File: config.mk
export PLATFORM = asap7
export DESIGN_NAME = neuron_mac
export DESIGN_NICKNAME = d
export VERILOG_FILES = /design/src/rtl/neuron_mac.sv
export SDC_FILE = /design/constraint.sdc
export NUM_CORES = 1
export LEC_CHECK = 0
export BUFFER_PORTS_ARGS = -buffer_cell BUFx2_ASAP7_75t_R
export CAP_MARGIN = 15
export CELL_PAD_IN_SITES_DETAIL_PLACEMENT = 0
export CELL_PAD_IN_SITES_GLOBAL_PLACEMENT = 1
export CORE_MARGIN = 0.5
export CORE_UTILIZATION = 40
export CORNER = TC
export CTS_CLUSTER_SIZE = 10
export DETAILED_ROUTE_END_ITERATION = 8
export GPL_TIMING_DRIVEN = 0
export PLACE_DENSITY = 0.74
export SLEW_MARGIN = 10
export SYNTH_ARGS = -nofsm -noshare
export SYNTH_HDL_FRONTEND = slang
export SYNTH_SLANG_ARGS = --single-unit
File: constraint.sdc
# times in ps, capacitances in fF
create_clock -name clk -period 933 [get_ports clk]
set_clock_uncertainty 5 [all_clocks]
set_input_delay 46.65 -clock clk [delete_from_list [all_inputs] [get_ports clk]]
set_output_delay 46.65 -clock clk [all_outputs]
set_load 2 [all_outputs]
File: src/rtl/neuron_mac.sv
// neuron_mac: serial multiply-accumulate producing a saturated Q4.4 pre-activation z = sum(x*w) + b.
// Define NEURON_MAC_ROUND_EN for round-half-up rescaling; the default build truncates toward -inf.
module neuron_mac #(
    parameter int N_INPUTS = 2,
    parameter int DATA_W   = 8,
    parameter int FRAC_W   = 4,
    parameter int ACC_W    = 20
) (
    input  logic                     clk,
    input  logic                     rst,
    input  logic                     in_valid,
    output logic                     in_ready,
    input  logic signed [DATA_W-1:0] x_data,
    input  logic signed [DATA_W-1:0] w_data,
    input  logic signed [DATA_W-1:0] bias,
    output logic                     z_valid,
    input  logic                     z_ready,
    output logic signed [DATA_W-1:0] z_value
);
    localparam int CNT_W = $clog2(N_INPUTS + 1);
    localparam logic [CNT_W-1:0] LAST_CNT = CNT_W'(N_INPUTS - 1);
    localparam logic signed [ACC_W-1:0] Z_MAX = ACC_W'((2 ** (DATA_W - 1)) - 1);
    localparam logic signed [ACC_W-1:0] Z_MIN = ~Z_MAX;
`ifdef NEURON_MAC_ROUND_EN
    localparam logic signed [ACC_W-1:0] HALF_LSB = ACC_W'(1) << (FRAC_W - 1);
`endif

    typedef enum logic [1:0] {IDLE, ACC, FINAL, OUT} state_t;

    state_t                     state_q, state_d;
    logic signed [ACC_W-1:0]    acc_q, acc_d;
    logic        [CNT_W-1:0]    cnt_q, cnt_d;
    logic signed [DATA_W-1:0]   bias_q, bias_d;
    logic                       in_ready_q, in_ready_d;
    logic                       z_valid_q, z_valid_d;
    logic signed [DATA_W-1:0]   z_value_q, z_value_d;

    logic signed [2*DATA_W-1:0] prod;
    logic signed [ACC_W-1:0]    prod_ext;
    logic signed [ACC_W-1:0]    bias_ext;
    logic signed [ACC_W-1:0]    sum;
    logic signed [ACC_W-1:0]    scaled;
    logic signed [DATA_W-1:0]   sat;
    logic                       accept;

    assign accept   = in_valid && in_ready_q;
    assign prod     = x_data * w_data;
    assign prod_ext = {{(ACC_W - 2*DATA_W){prod[2*DATA_W-1]}}, prod};
    assign bias_ext = {{(ACC_W - DATA_W){bias_q[DATA_W-1]}}, bias_q};

    // Align the Q4.4 bias to the Q8.8 accumulator, then drop back to Q4.4 and clamp.
    always_comb begin
`ifdef NEURON_MAC_ROUND_EN
        sum = acc_q + (bias_ext <<< FRAC_W) + HALF_LSB;
`else
        sum = acc_q + (bias_ext <<< FRAC_W);
`endif
        scaled = sum >>> FRAC_W;
        if (scaled > Z_MAX) begin
            sat = Z_MAX[DATA_W-1:0];
        end else if (scaled < Z_MIN) begin
            sat = Z_MIN[DATA_W-1:0];
        end else begin
            sat = scaled[DATA_W-1:0];
        end
    end

    always_comb begin
        state_d   = state_q;
        acc_d     = acc_q;
        cnt_d     = cnt_q;
        bias_d    = bias_q;
        z_valid_d = z_valid_q;
        z_value_d = z_value_q;
        case (state_q)
            IDLE: begin
                if (accept) begin
                    acc_d  = prod_ext;
                    bias_d = bias;
                    cnt_d  = CNT_W'(1);
                    if (N_INPUTS == 1) begin
                        state_d = FINAL;
                    end else begin
                        state_d = ACC;
                    end
                end
            end
            ACC: begin
                if (accept) begin
                    acc_d = acc_q + prod_ext;
                    cnt_d = cnt_q + 1'b1;
                    if (cnt_q == LAST_CNT) begin
                        state_d = FINAL;
                    end
                end
            end
            FINAL: begin
                z_value_d = sat;
                z_valid_d = 1'b1;
                state_d   = OUT;
            end
            OUT: begin
                if (z_ready) begin
                    z_valid_d = 1'b0;
                    acc_d     = '0;
                    cnt_d     = '0;
                    state_d   = IDLE;
                end
            end
            default: state_d = IDLE;
        endcase
        // Registered ready tracks the state being entered, so it stays low through reset.
        in_ready_d = (state_d == IDLE) || (state_d == ACC);
    end

    always_ff @(posedge clk or negedge rst) begin
        if (!rst) begin
            state_q    <= IDLE;
            acc_q      <= '0;
            cnt_q      <= '0;
            bias_q     <= '0;
            in_ready_q <= 1'b0;
            z_valid_q  <= 1'b0;
            z_value_q  <= '0;
        end else begin
            state_q    <= state_d;
            acc_q      <= acc_d;
            cnt_q      <= cnt_d;
            bias_q     <= bias_d;
            in_ready_q <= in_ready_d;
            z_valid_q  <= z_valid_d;
            z_value_q  <= z_value_d;
        end
    end

    assign in_ready = in_ready_q;
    assign z_valid  = z_valid_q;
    assign z_value  = z_value_q;
endmodule
==> summary.md, run 1 <==
| Metric | Value |
|---|---|
| Synth Instances | `approximately 710` |
| Routability Congestion | `~0.54` |
| Ys flop type | `DFFASRHQNx1` |
| Die W | `~16 um` |
| Most frequent CP cell | `FAx1` |
| Pin count of the biggest net entering global routing | `43` |
| Via total after detailed routing | `~6200` |
| Reg2reg setup slack | `246 ps` |
| Max frequency | `1190 MHz` |
| Status | `finished clean` |
| Final hold viol count | `0` |
| Most frequent cells in the layout | `115 x INVx1, 65 x BUFx2, 65 x AND2x2` |
| Core Area | `about 210 um^2` |
| CP Data Arrival Time | `around 880 ps` |
| Die H | `15.7 um` |
| WL/cell | `1.83 um` |
| Post-route ant nets | `0` |
| Kind of critical path | `in2reg` |
| Post-synth ARST share | `1.00` |
| First-pass GRT wire length | `roughly 2700 um` |
| Worst Hold Path EP | `bias_q[7]` |
| Final period utilization | `0.901` |
| # IOs | `38` |
| IO buf count | `30` |
| Synth Warn # | `1` |
| Total GRT Usage | `0.0836` |
| Worst EP required | `a little under 1000 ps` |
| H-tree Lvls | `2` |
| RSZ-0062 raised after global routing | `no` |
| Hold Crit Depth | `2` |
| Crit path buf inv count | `5` |
| Hpwl dp | `between 1000 and 1500 um` |
| Tmin final | `841 ps` |
| Register bit total from synthesis | `42` |
| Clk sink count | `42` |
| Max-cap violations | `0` |
| Synthesized area | `a little under 90 um^2` |
| Die ar. | `247 um^2` |
| Final wirelength | `~1600 um` |
| Vias per inst | `6.89` |
| RR Endpoint | `acc_q[19]` |
| Worst reg-to-reg path cell count | `20` |
| Final Slew Violations | `0` |
| Total Neg Setup Slack | `0 ps` |
| # rows | `54` |
| Starting Density | `0.406` |
| Setup-failing EPs final | `0` |
| HP Class | `in2reg` |
| Max incr delay on CP | `92 ps` |
| Seq/Total Area, Yosys | `0.184` |
| CTS tree | `built` |
| Clock transition at path regs | `around 24 ps` |
| Least-Margin Pin Slew | `roughly 190 ps` |
| Top delay family on crit path | `adder cells` |
| # DRC | `0` |
| Cts bufs inserted | `5` |
| 1st-iter DRT viols | `approximately 130` |
| Max FO, Critical Path | `10` |
| FILL cells | `~1100` |
| Startpoint class of the critical path | `input pin` |
| Slew HR | `0.408` |
| Worst setup startpoint | `w_data[2]` |
| Reg-to-reg critical path startpoint | `acc_q[0]` |
| Vias in the first global route | `5813` |
| Total Nets Final | `869` |
| Antenna Cells | `0` |
| Commonest non-fill, non-tap cell in the layout | `INVx1` |
| CP endpoint kind | `register` |
| Postcts setup bufs | `0` |
| Proportion of layout cells with a drive suffix above 1 | `0.387` |
| Clk buf depth | `2` |
| Crit path cell chain | `BUFx2 -> BUFx2 -> AND2x2 -> FAx1 -> INVx1 -> FAx1 -> XOR2x2 -> FAx1 -> INVx1 -> FAx1 -> FAx1 -> FAx1 -> INVx1 -> MAJx2 -> AO211x2 -> AND4x2 -> AO221x1 -> OA211x2 -> AO221x1 -> AND3x2 -> AO221x1 -> OA21x2 -> OA211x2` |
| First-pass DRT Iterations | `4` |
| Root Buffer Master | `BUFx4` |
| Synth-to-Final Area Change | `9.66%` |
| Worst-Skew Late Latency | `59 ps` |
| Syn avg cell area | `around 0.12 um^2` |
| Grt total ovfl | `0` |
| Worst hold start | `bias[7]` |
| Slowest cell on crit path | `FAx1` |
| Number of distinct library cells after synthesis | `between 40 and 50` |
==> flip-flops by register name, indices dropped and copies added, names as in the netlist <==
name / count
acc_q: 20
bias_q: 8
state_q: 2
z_valid: 1
z_value: 8
cnt_q: 2
in_ready: 1
==> through the flow <==
stage	hold WS, ps	cell area, um^2	std cells	util	worst slack [ps]
finish	2.21	95.0	897	0.445	92.2
global route	0.0372	95.0	897	0.445	68.1
CTS	0.0959	94.9	896	0.445	93.1
detailed placement	54.7	93.8	884	0.440	31.1
global placement	51.6	93.8	884	0.440	36.9
floorplan	20.5	88.4	746	-	103
==> final cells by class <==
| class | count | area, um^2 | share of cell area |
|---|---|---|---|
| multi-input combinational | 510 | 62.8 | 0.660 |
| sequential | 42 | 15.9 | 0.168 |
| inverter | 116 | 5.09 | 0.0536 |
| tap | 108 | 3.15 | 0.0331 |
| buffer | 36 | 2.84 | 0.0299 |
| timing repair buffer | 35 | 2.55 | 0.0269 |
| tie | 42 | 1.84 | 0.0193 |
| clock buffer | 7 | 0.758 | 0.00798 |
| clock inverter | 1 | 0.117 | 0.00123 |
==> worst max-delay path by stage <==
| stage | end | cells after the start |
|---|---|---|
| after floorplan | acc_q[19] | 22 |
| after global placement | acc_q[19] | 23 |
| after detailed placement | acc_q[19] | 23 |
| after CTS | acc_q[19] | 23 |
| after global routing | acc_q[19] | 23 |
| final | acc_q[19] | 23 |
==> per-layer routing <==
metal	wire, um	global-route usage	up-vias
M5	16	0.0123	0
M2	645	0.196	3572
M6	0	0	0
M7	0	0	-
M4	94	0.00706	15
M1	-	-	2349
M3	889	0.186	240
==> worst register-to-register path, stage delays in order, from the launching register on <==
cell and delay [ps]:
DFFASRHQNx1 77, OR2x2 33, FAx1 21, INVx1 18
FAx1 33, FAx1 30, INVx1 20, FAx1 25
FAx1 35, FAx1 41, INVx1 21, MAJx2 34
AO211x2 31, AND4x2 41, AO221x1 24, OA211x2 31
AO221x1 28, AND3x2 42, AO221x1 33, OA21x2 22
OA211x2 25
==> synthesized netlist by cell type (4+ instances only) <==
| cell | n | share of area |
|---|---|---|
| XOR2x2 | 20 | 0.037 |
| NOR2x1 | 35 | 0.035 |
| NAND2x1 | 39 | 0.039 |
| AO22x1 | 9 | 0.014 |
| INVx1 | 115 | 0.058 |
| OAI21x1 | 9 | 0.012 |
| AND3x1 | 26 | 0.026 |
| OR3x1 | 13 | 0.013 |
| OA21x2 | 24 | 0.028 |
| XNOR2x2 | 44 | 0.081 |
| AO21x1 | 30 | 0.030 |
| AOI22x1 | 4 | 0.0067 |
| DFFASRHQNx1 | 42 | 0.18 |
| BUFx2 | 29 | 0.024 |
| OA211x2 | 11 | 0.015 |
| FAx1 | 53 | 0.12 |
| OR2x2 | 18 | 0.018 |
| BUFx3 | 5 | 0.0050 |
| AND4x1 | 10 | 0.012 |
| AO221x2 | 5 | 0.0093 |
| AND2x2 | 65 | 0.066 |
| AO32x1 | 5 | 0.0067 |
| MAJx2 | 21 | 0.032 |
| AOI21x1 | 12 | 0.016 |
| OR4x1 | 7 | 0.0082 |
| AO221x1 | 16 | 0.027 |
==> cells by family (layout without fill, tap and decap cells) <==
kind of cell,count (synthesis),count (layout),synth area share
other,1,42,0.000505
flip-flops,42,42,0.184
AO/OA/AOI/OAI,148,148,0.214
adder cells (fa/ha/maj),74,74,0.157
buffers and inverters,152,195,0.0915
AND/OR/NAND/NOR,221,221,0.229
XOR/XNOR,67,67,0.125
==> timing repair <==
item                                    in CTS  in global routing
resized for setup                            0                  0
hold endpoints to repair                     4                  1
hold buffers                                 4                  1
endpoints found under the setup margin       0                  0
Power of run 1 is not shown: default switching activity piles up to over one toggle a cycle in this logic, so the estimate is an artifact.
==> run 2, diff against run 1 <==
- CTS_BUF_LIST: not set -> BUFx4_ASAP7_75t_R
- SKIP_CTS_REPAIR_TIMING: not set -> 1
==> run 2 against run 1 <==
Compared with the run above:
- register-to-register slack better by 2 ps
- setup slack got worse by 0.30 ps
- fmax hardly changed
- die area is the same
- sequential share of layout area hardly changed
- core utilization hardly changed
- via count increased by 0.81%
==> summary.md, run 2 (same netlist as run 1, synthesis figures left out) <==
| Metric | Value |
|---|---|
| Most flops, register | `acc_q` |
| CP Data Arrival Time | `between 800 and 900 ps` |
| Least-Margin Pin Slew | `between 150 and 200 ps` |
| Routability Congestion | `0.541` |
| # rows | `54` |
| Fin cells | `between 800 and 900` |
| Slew HR | `0.402` |
| Max FFs per register | `20` |
| First-pass GRT wire length | `~2700 um` |
| Cts bufs inserted | `5` |
| Worst hold slack | `roughly 2.4 ps` |
| Commonest non-fill, non-tap cell in the layout | `INVx1` |
| Total Neg Setup Slack | `0 ps` |
| Startpoint class of the critical path | `input pin` |
| Post-route ant nets | `0` |
| Pin count of the biggest net entering global routing | `43` |
| Most frequent CP cell | `FAx1` |
| Vias in the first global route | `between 5000 and 6000` |
| Hold Crit Depth | `2` |
| IO buf count | `30` |
| Final hold viol count | `0` |
| Top delay family on crit path | `adder cells` |
| Status | `finished clean` |
| Antenna Cells | `0` |
| Via total after detailed routing | `between 6000 and 7000` |
| Number of cells on the critical path | `23` |
| Most frequent cells in the layout | `115 x INVx1, 65 x AND2x2, 64 x BUFx2` |
| First-pass DRT Iterations | `2` |
| Die H | `approximately 16 um` |
| Max-cap violations | `0` |
| Crit path cell chain | `BUFx2 -> BUFx2 -> AND2x2 -> FAx1 -> INVx1 -> FAx1 -> XOR2x2 -> FAx1 -> INVx1 -> FAx1 -> FAx1 -> FAx1 -> INVx1 -> MAJx2 -> AO211x2 -> AND4x2 -> AO221x1 -> OA211x2 -> AO221x1 -> AND3x2 -> AO221x1 -> OA21x2 -> OA211x2` |
| Hpwl dp | `approximately 1400 um` |
| CTS tree | `built` |
| Final period utilization | `0.902` |
| Max incr delay on CP | `approximately 93 ps` |
| # DRC | `0` |
| Final Slew Violations | `0` |
| Clk buf depth | `2` |
| Max frequency | `between 1000 and 1500 MHz` |
| Crit path buf inv count | `5` |
| Placement Cell Area | `roughly 94 um^2` |
| Total GRT Usage | `0.0835` |
| Tmin final | `841 ps` |
| Grt total ovfl | `0` |
| RSZ-0062 raised after global routing | `no` |
| WL/cell | `between 1.5 and 2 um` |
| Design Area, Final | `94.9 um^2` |
| Die W | `between 15 and 20 um` |
| CP endpoint kind | `register` |
| HP Class | `in2reg` |
| 1st-iter DRT viols | `around 140` |
| Clk sink count | `42` |
| Worst-Skew Late Latency | `roughly 60 ps` |
| Total Nets Final | `just under 900` |
| # IOs | `38` |
| Final wirelength | `1650 um` |
| Worst EP required | `between 900 and 1000 ps` |
| Starting Density | `0.406` |
| Die ar. | `between 200 and 250 um^2` |
| Worst reg-to-reg path cell count | `20` |
| H-tree Lvls | `2` |
| Clock transition at path regs | `about 25 ps` |
| Setup-failing EPs final | `0` |
| Kind of critical path | `in2reg` |
| Root Buffer Master | `BUFx4` |
| Synth-to-Final Area Change | `9.56%` |
| Core Area | `213 um^2` |
| Post-Place Cells | `884` |
| Slowest cell on crit path | `FAx1` |
| Proportion of layout cells with a drive suffix above 1 | `0.387` |
| Vias per inst | `about 6.9` |
| Max FO, Critical Path | `10` |
==> run 2: cell count changes in the layout (fill, tap and decap cells not counted) <==
cell,before,now
BUFx2,65,64
BUFx4,5,6
BUFx8,1,0
INVx2,1,2
==> run 2: final timing paths <==
| check | start | end | slack, ps |
|---|---|---|---|
| max | w_data[2] | acc_q[19] | 92 |
| min in group asynchronous | rst | z_value[2] | 14 |
| max reg2reg | acc_q[0] | acc_q[19] | 248 |
| max in group asynchronous | rst | acc_q[15] | 867 |
| min reg2reg | cnt_q[1] | cnt_q[1] | 54 |
| min | bias[7] | bias_q[7] | 2 |
==> run 2: layout make-up <==
type / instances / area [um^2]
Tie cell: 42 / 1.84
Fill cell: 1090 / 118
Clock inverter: 2 / 0.175
Sequential cell: 42 / 15.9
Multi-Input combinational cell: 510 / 62.8
Inverter: 116 / 5.09
Timing Repair Buffer: 35 / 2.55
Clock buffer: 6 / 0.612
Tap cell: 108 / 3.15
Buffer: 36 / 2.84
==> run 2: layer usage <==
layer | track usage | up-vias | wire, um
M1 | - | 2349 | -
M2 | 0.195 | 3593 | 645
M3 | 0.186 | 270 | 891
M4 | 0.00722 | 14 | 92
M5 | 0.0130 | 0 | 15
M6 | 0 | 0 | 0
M7 | 0 | - | 0
==> run 2: through the flow <==
step	setup slack (ps)	util
floorplan	103	-
global placement	36.9	0.440
detailed placement	31.1	0.440
CTS	93.3	0.443
global route	68.4	0.445
finish	91.9	0.445
Power of run 2 is left out for the same reason.
==> run 3, diff against run 2 <==
- PLACE_DENSITY: 0.74 -> 0.7
==> run 3 against run 2 <==
Compared with the run above:
- wire length down 1.1%
- fmax up 0.46%
- sequential share of layout area about the same
- register-to-register slack better by 5 ps
- via count down 1.5%
- worst hold slack better by 4.7 ps
- setup slack better by 3.8 ps
- critical path depth unchanged
- sequential cell count unchanged
==> summary.md, run 3 (same netlist as run 1, synthesis figures left out) <==
| Metric | Value |
|---|---|
| Final Slew Violations | `0` |
| Slew HR | `0.400` |
| Status | `finished clean` |
| CP endpoint kind | `register` |
| Vias per inst | `approximately 6.8` |
| Max FFs per register | `20` |
| Tmin final | `roughly 840 ps` |
| Fin cells | `900` |
| FILL cells | `roughly 1100` |
| Die H | `between 15 and 20 um` |
| Routability Congestion | `about 0.55` |
| Core Area | `roughly 210 um^2` |
| Antenna Cells | `0` |
| # IOs | `38` |
| Post-route ant nets | `0` |
| Most flops, register | `acc_q` |
| Total Nets Final | `slightly below 900` |
| Final hold viol count | `0` |
| Cts bufs inserted | `5` |
| Startpoint class of the critical path | `input pin` |
| # DRC | `0` |
| Final period utilization | `0.897` |
| # rows | `54` |
| CTS tree | `built` |
| Vias in the first global route | `roughly 5700` |
| Die ar. | `about 250 um^2` |
| Post-Place Cells | `~880` |
| Die W | `15.7 um` |
| HP Class | `in2reg` |
| Clock transition at path regs | `26 ps` |
| Starting Density | `0.406` |
| Grt total ovfl | `0` |
| CP Data Arrival Time | `873 ps` |
| Max-cap violations | `0` |
| 1st-iter DRT viols | `between 150 and 200` |
| RSZ-0062 raised after global routing | `no` |
| First-pass DRT Iterations | `4` |
| Via total after detailed routing | `between 6000 and 7000` |
| FF+latch area | `~16 um^2` |
| Total Neg Setup Slack | `0 ps` |
| Commonest non-fill, non-tap cell in the layout | `INVx1` |
| Hpwl dp | `around 1400 um` |
| Clk buf depth | `2` |
| Proportion of layout cells with a drive suffix above 1 | `0.389` |
| Core Util, Final | `0.446` |
| Worst EP required | `just under 1000 ps` |
| Max frequency | `about 1200 MHz` |
| IO buf count | `30` |
| First-pass GRT wire length | `2690 um` |
| Least-Margin Pin Slew | `roughly 190 ps` |
| Total GRT Usage | `0.0827` |
| WL/cell | `~1.8 um` |
| H-tree Lvls | `2` |
| Most frequent cells in the layout | `115 x INVx1, 67 x BUFx2, 65 x AND2x2` |
| Synth-to-Final Area Change | `9.78%` |
| Clk sink count | `42` |
| Final wirelength | `1630 um` |
| Worst-Skew Late Latency | `between 50 and 60 ps` |
| Pin count of the biggest net entering global routing | `43` |
| Setup-failing EPs final | `0` |
| Worst hold slack | `between 7 and 8 ps` |
| Max FO, Critical Path | `10` |
| Root Buffer Master | `BUFx4` |
| Area occupied by multi-input gates | `roughly 63 um^2` |
| Kind of critical path | `in2reg` |
run 3: cell count changes in the layout (fill, tap and decap cells not counted):
cell / change
INVx6: -1
INVx5: +1
BUFx4: -1
INVx4: +1
BUFx2: +3
run 3: layer usage:
layer / vias to the layer above / global-route usage / wire length, um
M7: - / 0 / 0
M6: 0 / 0 / 0
M5: 0 / 0.0136 / 19
M4: 18 / 0.00674 / 88
M3: 270 / 0.181 / 870
M2: 3491 / 0.196 / 647
M1: 2352 / - / -
run 3: stage by stage:
step	area, um^2	setup slack, ps
5_1_grt	95.1	64.8
4_1_cts	94.5	93.7
2_1_floorplan	88.4	103
3_3_place_gp	93.8	37.6
6_report	95.1	95.7
3_5_place_dp	93.8	31.8
run 3: layout make-up:
cell class / instances / area share
multi-input cells: 510 / 0.660
clock inverters: 3 / 0.00261
inverters: 116 / 0.0535
clock buffers: 5 / 0.00536
plain buffers: 36 / 0.0299
well taps: 108 / 0.0331
tie cells: 42 / 0.0193
flip-flops and latches: 42 / 0.167
repair buffers: 38 / 0.0291
run 3: final timing paths:
kind	slack, ps	start	to	depth (start not counted)
worst max-delay path	96	w_data[2]	acc_q[19]	23
max in group asynchronous	867	rst	acc_q[14]	1
worst min-delay path	7	z_ready	z_valid	3
worst max register to register	253	acc_q[0]	acc_q[19]	20
worst min register to register	54	cnt_q[1]	cnt_q[1]	1
min in group asynchronous	17	rst	z_value[2]	1
run 3: worst max-delay path, stage by stage:
cell,delay (ps)
BUFx2,22
BUFx2,35
AND2x2,29
FAx1,20
INVx1,19
FAx1,67
XOR2x2,45
FAx1,52
INVx1,19
FAx1,90
FAx1,55
FAx1,41
INVx1,21
MAJx2,34
AO211x2,30
AND4x2,41
AO221x1,23
OA211x2,30
AO221x1,27
AND3x2,42
AO221x1,33
OA21x2,22
OA211x2,26
Power of run 3 is left out for the same reason.
